==> config.mk <==
export PLATFORM = asap7
export DESIGN_NAME = ability_scheduler
export DESIGN_NICKNAME = d
export VERILOG_FILES = /design/src/rtl/ability_scheduler.sv
export SDC_FILE = /design/constraint.sdc
export NUM_CORES = 1
export LEC_CHECK = 0
export BUFFER_PORTS_ARGS = -buffer_cell BUFx2_ASAP7_75t_R
export CAP_MARGIN = 40
export CORE_MARGIN = 1
export CORE_UTILIZATION = 50
export CORNER = BC
export DETAILED_ROUTE_END_ITERATION = 10
export PLACE_DENSITY = 0.79
export SKIP_LAST_GASP = 1
export SLEW_MARGIN = 25
export SYNTH_ARGS = -nofsm -noshare
export SYNTH_HDL_FRONTEND = slang
export SYNTH_SLANG_ARGS = --single-unit
==> constraint.sdc <==
# times in ps, capacitances in fF
create_clock -name clk -period 210 [get_ports clk]
set_input_delay 10.5 -clock clk [delete_from_list [all_inputs] [get_ports clk]]
set_output_delay 10.5 -clock clk [all_outputs]
set_load 5 [all_outputs]
==> src/rtl/ability_scheduler.sv <==
// Ability controller for the computer character: arbitrates gate and blackout
// triggers, tracks gate-slot selection/occupancy and runs the per-tick cooldowns.
module ability_scheduler #(
  parameter int NUM_GATES    = 10,
  parameter int IDX_W        = 4,
  parameter int GATE_CD      = 7,
  parameter int BLACKOUT_CD  = 30,
  parameter int BLACKOUT_LEN = 5,
  parameter int CD_W         = 5
) (
  input  logic                 clk,
  input  logic                 reset,
  input  logic                 enableDC,
  input  logic                 game_active,
  input  logic                 gate_req,
  input  logic                 blackout_req,
  input  logic                 sel_next,
  input  logic                 sel_back,
  input  logic [NUM_GATES-1:0] gate_clear,
  output logic [IDX_W-1:0]     sel_idx,
  output logic [NUM_GATES-1:0] gates_occupied,
  output logic                 gate_place,
  output logic [IDX_W-1:0]     gate_place_idx,
  output logic                 gate_reject,
  output logic                 blackout_active,
  output logic                 gate_ready,
  output logic                 blackout_ready,
  output logic [CD_W-1:0]      gate_cd,
  output logic [CD_W-1:0]      blackout_cd
);

  localparam logic IDLE     = 1'b0;
  localparam logic BLACKOUT = 1'b1;

  localparam logic [CD_W-1:0]  GATE_CD_V = CD_W'(GATE_CD);
  localparam logic [CD_W-1:0]  BO_CD_V   = CD_W'(BLACKOUT_CD);
  localparam logic [CD_W-1:0]  BO_LEN_V  = CD_W'(BLACKOUT_LEN);
  localparam logic [IDX_W-1:0] SEL_MAX   = IDX_W'(NUM_GATES - 1);
  localparam logic [CD_W-1:0]  CD_ZERO   = '0;
  localparam logic [CD_W-1:0]  CD_ONE    = CD_W'(1);

  logic                 state_q, state_d;
  logic [CD_W-1:0]      bo_timer_q, bo_timer_d;
  logic [CD_W-1:0]      gate_cd_q, gate_cd_d;
  logic [CD_W-1:0]      bo_cd_q, bo_cd_d;
  logic [IDX_W-1:0]     sel_q, sel_d;
  logic [NUM_GATES-1:0] occ_q, occ_d;
  logic                 place_q, place_d;
  logic [IDX_W-1:0]     place_idx_q, place_idx_d;
  logic                 reject_q, reject_d;
  logic                 bo_active_q;

  logic gate_acc, bo_acc;

  assign bo_acc   = blackout_req && game_active && (state_q == IDLE) && (bo_cd_q == CD_ZERO);
  // A simultaneous blackout request always pre-empts the gate.
  assign gate_acc = gate_req && game_active && (state_q == IDLE) && (gate_cd_q == CD_ZERO)
                    && !occ_q[sel_q] && !blackout_req;

  always_comb begin
    state_d     = state_q;
    bo_timer_d  = bo_timer_q;
    gate_cd_d   = gate_cd_q;
    bo_cd_d     = bo_cd_q;
    sel_d       = sel_q;
    place_idx_d = place_idx_q;
    place_d     = gate_acc;
    reject_d    = gate_req && game_active && !gate_acc;

    if (enableDC && gate_cd_q != CD_ZERO) gate_cd_d = gate_cd_q - CD_ONE;
    if (enableDC && bo_cd_q != CD_ZERO)   bo_cd_d   = bo_cd_q - CD_ONE;

    case (state_q)
      IDLE: begin
        if (bo_acc) begin
          state_d    = BLACKOUT;
          bo_timer_d = BO_LEN_V;
          bo_cd_d    = BO_CD_V;
        end
      end
      default: begin
        if (!game_active || (enableDC && bo_timer_q <= CD_ONE)) begin
          state_d    = IDLE;
          bo_timer_d = CD_ZERO;
        end else if (enableDC) begin
          bo_timer_d = bo_timer_q - CD_ONE;
        end
      end
    endcase

    if (gate_acc) begin
      gate_cd_d   = GATE_CD_V;
      place_idx_d = sel_q;
    end

    // Clear first so a same-cycle placement on the cleared slot survives.
    occ_d = occ_q & ~gate_clear;
    if (gate_acc) occ_d = occ_d | (NUM_GATES'(1) << sel_q);

    if (sel_next && !sel_back)
      sel_d = (sel_q == SEL_MAX) ? '0 : sel_q + IDX_W'(1);
    else if (sel_back && !sel_next)
      sel_d = (sel_q == '0) ? SEL_MAX : sel_q - IDX_W'(1);
  end

  always_ff @(posedge clk or posedge reset) begin
    if (reset) begin
      state_q     <= IDLE;
      bo_timer_q  <= '0;
      gate_cd_q   <= '0;
      bo_cd_q     <= '0;
      sel_q       <= '0;
      occ_q       <= '0;
      place_q     <= 1'b0;
      place_idx_q <= '0;
      reject_q    <= 1'b0;
      bo_active_q <= 1'b0;
    end else begin
      state_q     <= state_d;
      bo_timer_q  <= bo_timer_d;
      gate_cd_q   <= gate_cd_d;
      bo_cd_q     <= bo_cd_d;
      sel_q       <= sel_d;
      occ_q       <= occ_d;
      place_q     <= place_d;
      place_idx_q <= place_idx_d;
      reject_q    <= reject_d;
      bo_active_q <= (state_d == BLACKOUT);
    end
  end

  assign sel_idx         = sel_q;
  assign gates_occupied  = occ_q;
  assign gate_place      = place_q;
  assign gate_place_idx  = place_idx_q;
  assign gate_reject     = reject_q;
  assign blackout_active = bo_active_q;
  assign gate_cd         = gate_cd_q;
  assign blackout_cd     = bo_cd_q;
  assign gate_ready      = (state_q == IDLE) && (gate_cd_q == CD_ZERO) && game_active;
  assign blackout_ready  = (state_q == IDLE) && (bo_cd_q == CD_ZERO) && game_active;

endmodule

==> results of run 1 <==
[area by class of cell]
cell class / count / area [um^2] / share of cell area, %
multi-input combinational: 122 / 13.1 / 31.8
tap: 56 / 1.63 / 3.96
timing repair buffer: 108 / 8.28 / 20.1
inverter: 51 / 2.30 / 5.59
clock buffer: 7 / 0.612 / 1.48
clock inverter: 1 / 0.0875 / 0.212
tie: 36 / 1.57 / 3.82
sequential: 36 / 13.6 / 33.1
[timing repair]
item	in CTS	in global routing
resized for setup	0	3
setup buffers	2	3
pin swaps	0	4
gates cloned	0	1
hold endpoints to repair	48	3
hold buffers	33	3
endpoints found under the setup margin	1	13
[stage by stage]
step                TNS, ps  hold WS [ps]  util (%)  power (mW)  worst slack, ps
floorplan             -1.73          4.61         -        1.01           -0.870
global placement          0          16.7      64.3        1.17             4.08
detailed placement        0          16.7      64.3        1.18             3.30
CTS                       0         0.501      69.9        1.35             1.47
global route         -0.505        0.0815      70.7        1.41           -0.438
finish                    0          1.91      70.7        1.37             2.02
[layout by cell type (no fill, tap or decap), types with 2 or more instances in the layout]
master / instances
NOR2x1: 11
AO22x1: 3
AND4x1: 4
BUFx2: 90
TIEHIx1: 36
AND3x1: 14
XNOR2x2: 9
OA211x2: 2
OR4x1: 2
BUFx3: 23
INVx3: 2
AND5x1: 3
NAND2x1: 15
INVx1: 48
AO32x1: 2
OR3x1: 4
AO21x1: 14
AND2x2: 7
DFFASRHQNx1: 36
OR3x2: 2
OAI22x1: 7
AOI21x1: 2
OA21x2: 12
[layer usage]
layer / track usage [%] / up-vias
M1: - / 961
M2: 18.6 / 1330
M3: 15.9 / 180
M4: 3.08 / 35
M5: 2.73 / 0
M6: 0 / 0
M7: 0 / -
[synth_stat cells (2+ instances only)]
cell type and number:
AND2x2 7, AND3x1 14, AND4x1 5, AND5x1 3, AO21x1 14, AO22x1 3
AO32x1 2, AOI21x1 2, BUFx2 4, BUFx3 2, BUFx6f 2, DFFASRHQNx1 36
INVx1 48, INVx2 2, NAND2x1 15, NOR2x1 11, OA211x2 2, OA21x2 12
OAI22x1 7, OR3x1 5, OR4x1 2, XNOR2x2 9
[sequential cells by signal, summed over array words and instances, names as in the netlist]
| register | count |
|---|---|
| blackout_active | 1 |
| blackout_cd | 5 |
| bo_timer_q | 5 |
| gate_cd | 5 |
| gate_place | 1 |
| gate_place_idx | 4 |
| gate_reject | 1 |
| gates_occupied | 10 |
| sel_idx | 4 |
[how the worst max path moves through the flow]
stage / from / end / slack [ps]
4_1_cts: gate_cd[1]$_DFFE_PP0P_ / gates_occupied[9]$_DFF_PP0_ / 1
2_1_floorplan: sel_idx[0]$_DFFE_PP0P_ / gates_occupied[9]$_DFF_PP0_ / -0.9
6_report: sel_idx[1]$_DFFE_PP0P_ / gates_occupied[6]$_DFF_PP0_ / 2
3_5_place_dp: sel_idx[1]$_DFFE_PP0P_ / gates_occupied[6]$_DFF_PP0_ / 3
3_3_place_gp: sel_idx[1]$_DFFE_PP0P_ / gates_occupied[2]$_DFF_PP0_ / 4
5_1_grt: sel_idx[1]$_DFFE_PP0P_ / gates_occupied[4]$_DFF_PP0_ / -0.4
[kinds of logic (layout without fill, tap and decap cells)]
| family | count (synthesis) | after routing | share of synthesized area [%] |
|---|---|---|---|
| AO/OA/AOI/OAI | 48 | 48 | 18.8 |
| XOR/XNOR | 10 | 10 | 5.33 |
| buffers and inverters | 60 | 167 | 11.0 |
| flip-flops | 36 | 36 | 45.4 |
| other | 1 | 36 | 0.145 |
| AND/OR/NAND/NOR | 64 | 64 | 19.4 |
[power by group]
| part | leakage [nW] | total [mW] | switching, mW | internal (mW) |
|---|---|---|---|---|
| Combinational | 16.7 | 0.811 | 0.424 | 0.387 |
| Sequential | 4.03 | 0.409 | 0.0740 | 0.335 |
| Clock | 0.478 | 0.151 | 0.0881 | 0.0626 |
[critical path, cell delays in order (launching register included)]
cell	delay (ps)
DFFASRHQNx1	49
BUFx6f	18
NOR2x1	8
AO21x1	15
AO32x1	21
OR3x2	30
INVx3	11
AND5x1	31
AO21x1	12
==> qor.yml, run 1 <==
global_route:
  globalRouteTotalUtil_pct: 8.24
  globalRouteOverflowTotal: 0
  grt_pass1_wl_mm: 1.02
  grt_max_degree: 37
  via_count_of_the_first_global_routing_pass: 2300
worst_setup_path:
  criticalPathCategory: "reg2reg"
  endpoint_kind: "flip-flop"
  crit_path_max_fanout: 6
  critPathLaunchType: "flip-flop"
  worst_ep_required_time_ps: 237
  timing.rr.start: "sel_idx[1]$_DFFE_PP0P_"
  rr_worst_depth: 8
  critPathArrivalTime_ps: 235
  crit-reg2reg-capture: "gates_occupied[6]$_DFF_PP0_"
  ff2ff_setup_slack_ps: 2
floorplanning:
  chipWidth_um: 9.76
  rows: 28
  floorplan.die.height_um: 9.76
  pin_count: 51
  design.die.area_um2: 95.2
  initial_core_util_pct: 51.5
  core-area_um2: 58.4
finish:
  fillCellCount: 313
  syn2layout_area_growth_pct: 37.1
  finalNonFillerCells: 417
  final_cell_area_um2: 41.2
  layout-drive-gt1-share_pct: 43.2
  num_antenna_cells: 0
  layout.nets: 378
logic_synthesis:
  asr_flop_ratio_synth_pct: 100
  most_used_flip_flop_cell_after_synthesis: "DFFASRHQNx1"
  syn_inst: 219
  netlist_area_um2: 30.1
  yosys_warning_total: 1
  proportion_of_netlist_area_held_by_the_largest_area_contributor_pct: 45.4
  synth.lib_cells_used.distinct: 34
  ys_seq_area_share_pct: 45.4
  synth_largest_area_cell: "DFFASRHQNx1"
  netlist_top_cells_area: "DFFASRHQNx1, INVx1, XNOR2x2"
  synth.ff_latch_count: 36
  synth_area_per_cell_um2: 0.137
detailed_routing:
  highest_layer: "M5"
  routedWlPerCell_um: 1.52
  via_per_inst: 6.01
  route.layer.m2.wl_um: 231
  drt_iter0_markers: 47
  routed-wl-m3_um: 302
  detail_route.wirelength_um: 634
  dr_wl_m4_um: 79
  drt_drc_violations_left: 0
  detailroute.via_count: 2506
  drt.antenna.violating_nets: 0
  first_drt_pass_iteration_count: 4
cts:
  clock_tree_from_tritoncts: "done"
  clk_pin_slew_ps: 25
  cts_made_buffers: 5
  max-clock-path-buffers: 2
  cts_htree_levels: 2
  clk_root_buffer_cell: "BUFx2"
  insertion_delay_ps: 39
  clock-sinks: 36
hold_path:
  holdPathEnd: "blackout_cd[4]$_DFF_PP0_"
  hold_start: "blackout_req"
  worstHoldPathType: "in2reg"
  hold-path-cell-count: 3
pwr:
  leakagePower_nw: 21.2
  power.ir.vdd_worst_mv: 5.88
  p_per_cell_area_nw_per_um2: 33200
timing:
  finalCritPeriodShare_pct: 99.0
  actual_slew_at_the_worst_max_slew_pin_ps: 86.2
  slew_viol_final: 0
  clock_period_minus_worst_slack_ps: 208
  highest_clock_rate_mhz: 4810
  timing.max_slew.rel_slack_pct: 73.1
  setup_repair_after_global_routing_missed_its_margin: "yes"
  fin_skew_ps: 3.58
  finalHoldViolations: 0
  setup-violations-final: 0
placement:
  gp_congestion: 0.524
  place_hpwl_um: 468
  place.port_buffers: 50
  post_dp_cell_area_um2: 37.5
  place_inst: 369
status:
  run_status: "finished, final reports clean"
flow_run:
  drv_cap: 0
No activity file was read; power rests on OpenSTA's default activity.
==> run 2: changes to the inputs <==
RECOVER_POWER = 100   (was unset)
SLEW_MARGIN = 30   (was 25)
==> run 2 against run 1 <==
Compared with the run above: first-iteration DRC count is 8.5% lower; sequential cell count stayed put; clock skew hardly changed; sequential share of layout area is 0.14 points higher; cell count stayed put; sequential power hardly changed; core utilization is 0.30 points lower; largest cell class unchanged.
==> qor.yml, run 2 (synthesis gave the netlist of run 1 again) <==
status:
  run_status: "finished, final reports clean"
detailed_routing:
  drt.antenna.violating_nets: 0
  via_per_inst: 6.01
  routed-wl-m3_um: 304
  drt_drc_violations_left: 0
  first_drt_pass_iteration_count: 4
  dr_wl_m4_um: 76
  detailroute.via_count: 2505
  route.layer.m2.wl_um: 232
  routedWlPerCell_um: 1.52
  drt_iter0_markers: 43
  detail_route.wirelength_um: 634
timing:
  slew_viol_final: 0
  clock_period_minus_worst_slack_ps: 208
  finalHoldViolations: 0
  actual_slew_at_the_worst_max_slew_pin_ps: 121
  finalCritPeriodShare_pct: 99.0
  fin_skew_ps: 3.59
  highest_clock_rate_mhz: 4810
  final.hold.worst_slack_ps: 1.78
  timing.max_slew.rel_slack_pct: 62.3
  setup-violations-final: 0
  setup_repair_after_global_routing_missed_its_margin: "yes"
floorplanning:
  chipWidth_um: 9.76
  initial_core_util_pct: 51.5
  floorplan.die.height_um: 9.76
  pin_count: 51
  rows: 28
  core-area_um2: 58.4
  design.die.area_um2: 95.2
finish:
  layout.cells.most_common: "BUFx2"
  final_cell_area_um2: 41.1
  num_antenna_cells: 0
  layout.nets: 378
  largest_reg_flops: 10
  most-common-layout-cells: "BUFx2, INVx1, DFFASRHQNx1, TIEHIx1, NAND2x1"
  layout-drive-gt1-share_pct: 43.2
  syn2layout_area_growth_pct: 36.5
  post-route-util_pct: 70.4
worst_setup_path:
  timing.rr.start: "sel_idx[1]$_DFFE_PP0P_"
  critPathArrivalTime_ps: 235
  ff2ff_setup_slack_ps: 2
  criticalPathCategory: "reg2reg"
  critPathLaunchType: "flip-flop"
  rr_worst_depth: 8
  endpoint_kind: "flip-flop"
  crit_path_max_fanout: 6
  timing.critical_path.from: "sel_idx[1]$_DFFE_PP0P_"
  capturing_instance_or_port_of_the_critical_path: "gates_occupied[6]$_DFF_PP0_"
  crit-reg2reg-capture: "gates_occupied[6]$_DFF_PP0_"
  worst_ep_required_time_ps: 237
global_route:
  grt_pass1_wl_mm: 1.02
  grt_max_degree: 37
  via_count_of_the_first_global_routing_pass: 2300
  globalRouteOverflowTotal: 0
  globalRouteTotalUtil_pct: 8.24
pwr:
  power.combinational.fraction_pct: 58.8
  power.ir.vdd_worst_mv: 5.74
  power_switching_share_pct: 43.1
  pwr-share-seq_pct: 30.1
  leakagePower_nw: 20.9
  switchingPower_mw: 0.584
  p_total_mw: 1.36
  p_int_mw: 0.771
  p_per_cell_area_nw_per_um2: 33000
  clock_power_share_pct: 11.1
flow_run:
  drv_cap: 0
placement:
  gp_congestion: 0.524
  place.port_buffers: 50
  post_dp_cell_area_um2: 37.5
  place_hpwl_um: 468
hold_path:
  worstHoldPathType: "in2reg"
  hold-path-cell-count: 3
cts:
  cts_made_buffers: 5
  clk_root_buffer_cell: "BUFx2"
  insertion_delay_ps: 39
  clk_pin_slew_ps: 25
  max-clock-path-buffers: 2
  clock-sinks: 36
  cts_htree_levels: 2
  clock_tree_from_tritoncts: "done"
## run 2: cell count changes in the layout (fill, tap and decap cells not counted)
cell / delta
BUFx3: -12
BUFx2: +12
## run 2: repair_timing
item                                    in CTS  in global routing
gates cloned                                 0                  1
pin swaps                                    0                  4
hold buffers                                33                  3
gates resized for setup                      0                  3
endpoints found under the setup margin       1                 13
hold endpoints to repair                    48                  3
setup buffers                                2                  3
## run 2: critical path: stages (launching register included)
cell and delay [ps]:
DFFASRHQNx1 49, BUFx6f 18, NOR2x1 8, AO21x1 15
AO32x1 21, OR3x2 30, INVx3 11, AND5x1 31
AO21x1 12
## run 2: worst min-delay path by stage
stage                       start                     endpoint  slack, ps
floorplan           gate_clear[0]  gates_occupied[0]$_DFF_PP0_          5
global placement    gate_clear[3]  gates_occupied[3]$_DFF_PP0_         17
detailed placement  gate_clear[1]  gates_occupied[1]$_DFF_PP0_         17
CTS                      sel_back       sel_idx[3]$_DFFE_PP0P_        0.5
global route         blackout_req     blackout_cd[4]$_DFF_PP0_       0.09
finish               blackout_req     blackout_cd[4]$_DFF_PP0_          2
## run 2: final cells by class
type,count,area [um^2]
clock inverter,1,0.0875
fill,321,17.3
inverter,51,2.30
clock buffer,7,0.612
sequential,36,13.6
timing repair buffer,108,8.11
multi-input combinational,122,13.1
tie,36,1.57
tap,56,1.63
## run 2: metal layers
metal  track usage (%)  vias up  part of all wire, %
M7                   0        -                    0
M6                   0        0                    0
M5                2.73        0                  3.2
M4                3.08       35                   12
M3                15.9      179                   48
M2                18.6     1330                   37
M1                   -      961                    -
## run 2: power by group through the flow
stage / clock network, mW / logic [mW] / registers [mW]
2_1_floorplan: 0 / 0.597 / 0.410
3_3_place_gp: 0 / 0.758 / 0.414
3_5_place_dp: 0 / 0.764 / 0.415
4_1_cts: 0.151 / 0.789 / 0.408
5_1_grt: 0.158 / 0.826 / 0.414
6_report: 0.151 / 0.797 / 0.408
## run 2: metrics by stage
step                setup TNS, ps  std cells  setup slack [ps]
floorplan                   -1.73        254            -0.870
global placement                0        369              4.08
detailed placement              0        369              3.30
CTS                             0        412              1.47
global route               -0.566        417            -0.438
finish                          0        417              2.10
==> run 3: changes to the inputs <==
CTS_BUF_LIST = BUFx8_ASAP7_75t_R BUFx16f_ASAP7_75t_R   (was unset)
==> run 3 against run 2 <==
Compared with the run above: routed wire length decreased by 3.2%; cell count decreased by 4.3%; total power increased by 4.0%; critical endpoint unchanged.
==> qor.yml, run 3 (synthesis gave the netlist of run 1 again) <==
pwr:
  switchingPower_mw: 0.582
  clock_power_share_pct: 16.0
  power.ir.vdd_worst_mv: 6.95
  p_int_mw: 0.827
  p_total_mw: 1.41
  power.combinational.fraction_pct: 54.9
  power_switching_share_pct: 41.3
  leakagePower_nw: 20.5
  p_per_cell_area_nw_per_um2: 35100
  pwr-share-seq_pct: 29.1
worst_setup_path:
  crit-reg2reg-capture: "gates_occupied[6]$_DFF_PP0_"
  crit_path_max_fanout: 12
  timing.rr.start: "sel_idx[1]$_DFFE_PP0P_"
  criticalPathCategory: "reg2reg"
  ff2ff_setup_slack_ps: 3
  critPathArrivalTime_ps: 230
  rr_worst_depth: 8
  cp_cell_sequence: "BUFx6f -> NOR2x1 -> AO21x1 -> AO32x1 -> OR3x2 -> INVx3 -> AND5x1 -> AO21x1"
  cp_common_cell: "AO21x1"
  critical_path.max_stage_delay_ps: 42
  endpoint_kind: "flip-flop"
  worst_ep_required_time_ps: 233
  critical-path-top-delay-family: "simple AND/OR/NAND/NOR gates"
  path_buf_inv: 2
  critPathLaunchType: "flip-flop"
  crit_slowest_cell: "DFFASRHQNx1"
finish:
  largest_reg_flops: 10
  most-common-layout-cells: "BUFx2, INVx1, DFFASRHQNx1, TIEHIx1, NAND2x1"
  sequential_cell_area_um2: 13.6
  syn2layout_area_growth_pct: 33.6
  fillCellCount: 318
  final_cell_area_um2: 40.2
  multi_input_area_um2: 13.1
  num_antenna_cells: 0
  finalNonFillerCells: 399
  layout-drive-gt1-share_pct: 39.7
  layout.nets: 360
  layout.cells.most_common: "BUFx2"
hold_path:
  hold-path-cell-count: 4
  hold_start: "gate_clear[6]"
  worstHoldPathType: "in2reg"
  holdPathEnd: "gates_occupied[6]$_DFF_PP0_"
floorplanning:
  chipWidth_um: 9.76
  design.die.area_um2: 95.2
  core-area_um2: 58.4
  pin_count: 51
  rows: 28
  initial_core_util_pct: 51.5
  floorplan.die.height_um: 9.76
detailed_routing:
  routedWlPerCell_um: 1.54
  first_drt_pass_iteration_count: 4
  detail_route.wirelength_um: 614
  detailroute.via_count: 2377
  drt_drc_violations_left: 0
  via_per_inst: 5.96
  drt.antenna.violating_nets: 0
  drt_iter0_markers: 46
timing:
  setup_repair_after_global_routing_missed_its_margin: "yes"
  setup-violations-final: 0
  slew_viol_final: 0
  clock_period_minus_worst_slack_ps: 207
  highest_clock_rate_mhz: 4840
  finalCritPeriodShare_pct: 98.5
  finalSetupTns_ps: 0
  timing.max_slew.rel_slack_pct: 62.5
  finalHoldViolations: 0
  fin_skew_ps: 1.60
  actual_slew_at_the_worst_max_slew_pin_ps: 120
  setup_slack_ps: 3.22
global_route:
  grt_max_degree: 37
  globalRouteTotalUtil_pct: 8.04
  via_count_of_the_first_global_routing_pass: 2256
  globalRouteOverflowTotal: 0
  grt_pass1_wl_um: 989
placement:
  place.port_buffers: 50
  place_worst_setup_slack_ps: 3.30
  post_dp_cell_area_um2: 37.5
  gp_congestion: 0.524
  place_inst: 369
  place_hpwl_um: 468
cts:
  cts_htree_levels: 2
  cts_made_buffers: 5
  insertion_delay_ps: 36
  clk_root_buffer_cell: "BUFx8"
  clock-sinks: 36
  max-clock-path-buffers: 2
  clock_tree_from_tritoncts: "done"
  clk_pin_slew_ps: 12
status:
  run_status: "finished, final reports clean"
flow_run:
  drv_cap: 0
-- run 3: cell count changes in the layout (fill, tap and decap cells not counted) --
cell,previous run,this run
BUFx8,1,6
AND4x1,4,5
BUFx3,11,9
BUFx2,102,80
INVx1,48,49
AND4x2,1,0
-- run 3: metal layers --
metal / GRT usage, % / wire length, um
M5: 2.59 / 22
M6: 0 / 0
M2: 17.9 / 231
M3: 15.7 / 291
M4: 3.08 / 68
M7: 0 / 0
-- run 3: through the flow --
stage          utilization [%]  hold slack (ps)
6_report                  68.9            0.859
5_1_grt                   68.9            0.719
4_1_cts                   68.8            0.584
3_5_place_dp              64.3             16.7
3_3_place_gp              64.3             16.7
2_1_floorplan                -             4.61
-- run 3: how the worst max path moves through the flow --
stage                      startpoint                           to  slack (ps)  depth (start not counted)
6_report       sel_idx[1]$_DFFE_PP0P_  gates_occupied[6]$_DFF_PP0_           3                          8
5_1_grt        gate_cd[3]$_DFFE_PP0P_  gates_occupied[4]$_DFF_PP0_        -0.2                          7
4_1_cts        sel_idx[1]$_DFFE_PP0P_  gates_occupied[6]$_DFF_PP0_           1                          8
3_5_place_dp   sel_idx[1]$_DFFE_PP0P_  gates_occupied[6]$_DFF_PP0_           3                          8
3_3_place_gp   sel_idx[1]$_DFFE_PP0P_  gates_occupied[2]$_DFF_PP0_           4                          7
2_1_floorplan  sel_idx[0]$_DFFE_PP0P_  gates_occupied[9]$_DFF_PP0_        -0.9                          7
-- run 3: power groups by stage --
stage	logic [mW]	clock network, mW	registers [mW]
6_report	0.774	0.225	0.410
5_1_grt	0.803	0.232	0.416
4_1_cts	0.774	0.226	0.411
3_5_place_dp	0.764	0	0.415
3_3_place_gp	0.758	0	0.414
2_1_floorplan	0.597	0	0.410
-- run 3: layout make-up --
cell class	instances	area share (%)
Timing Repair Buffer	90	16.8
Sequential cell	36	33.9
Tap cell	56	4.06
Tie cell	36	3.92
Clock buffer	6	2.61
Multi-Input combinational cell	122	32.6
Inverter	51	5.73
Clock inverter	2	0.326
-- run 3: worst reg2reg max path, stage delays in order (launching register included) --
cell	delay, ps
DFFASRHQNx1	42
BUFx6f	19
NOR2x1	9
AO21x1	17
AO32x1	21
OR3x2	30
INVx3	12
AND5x1	31
AO21x1	13
-- run 3: repair_timing --
item / CTS / global route
setup endpoints to repair: 0 / 12
hold buffers: 20 / 0
setup buffers: 0 / 2
resized for setup: 0 / 1
endpoints found under the hold margin: 12 / 0
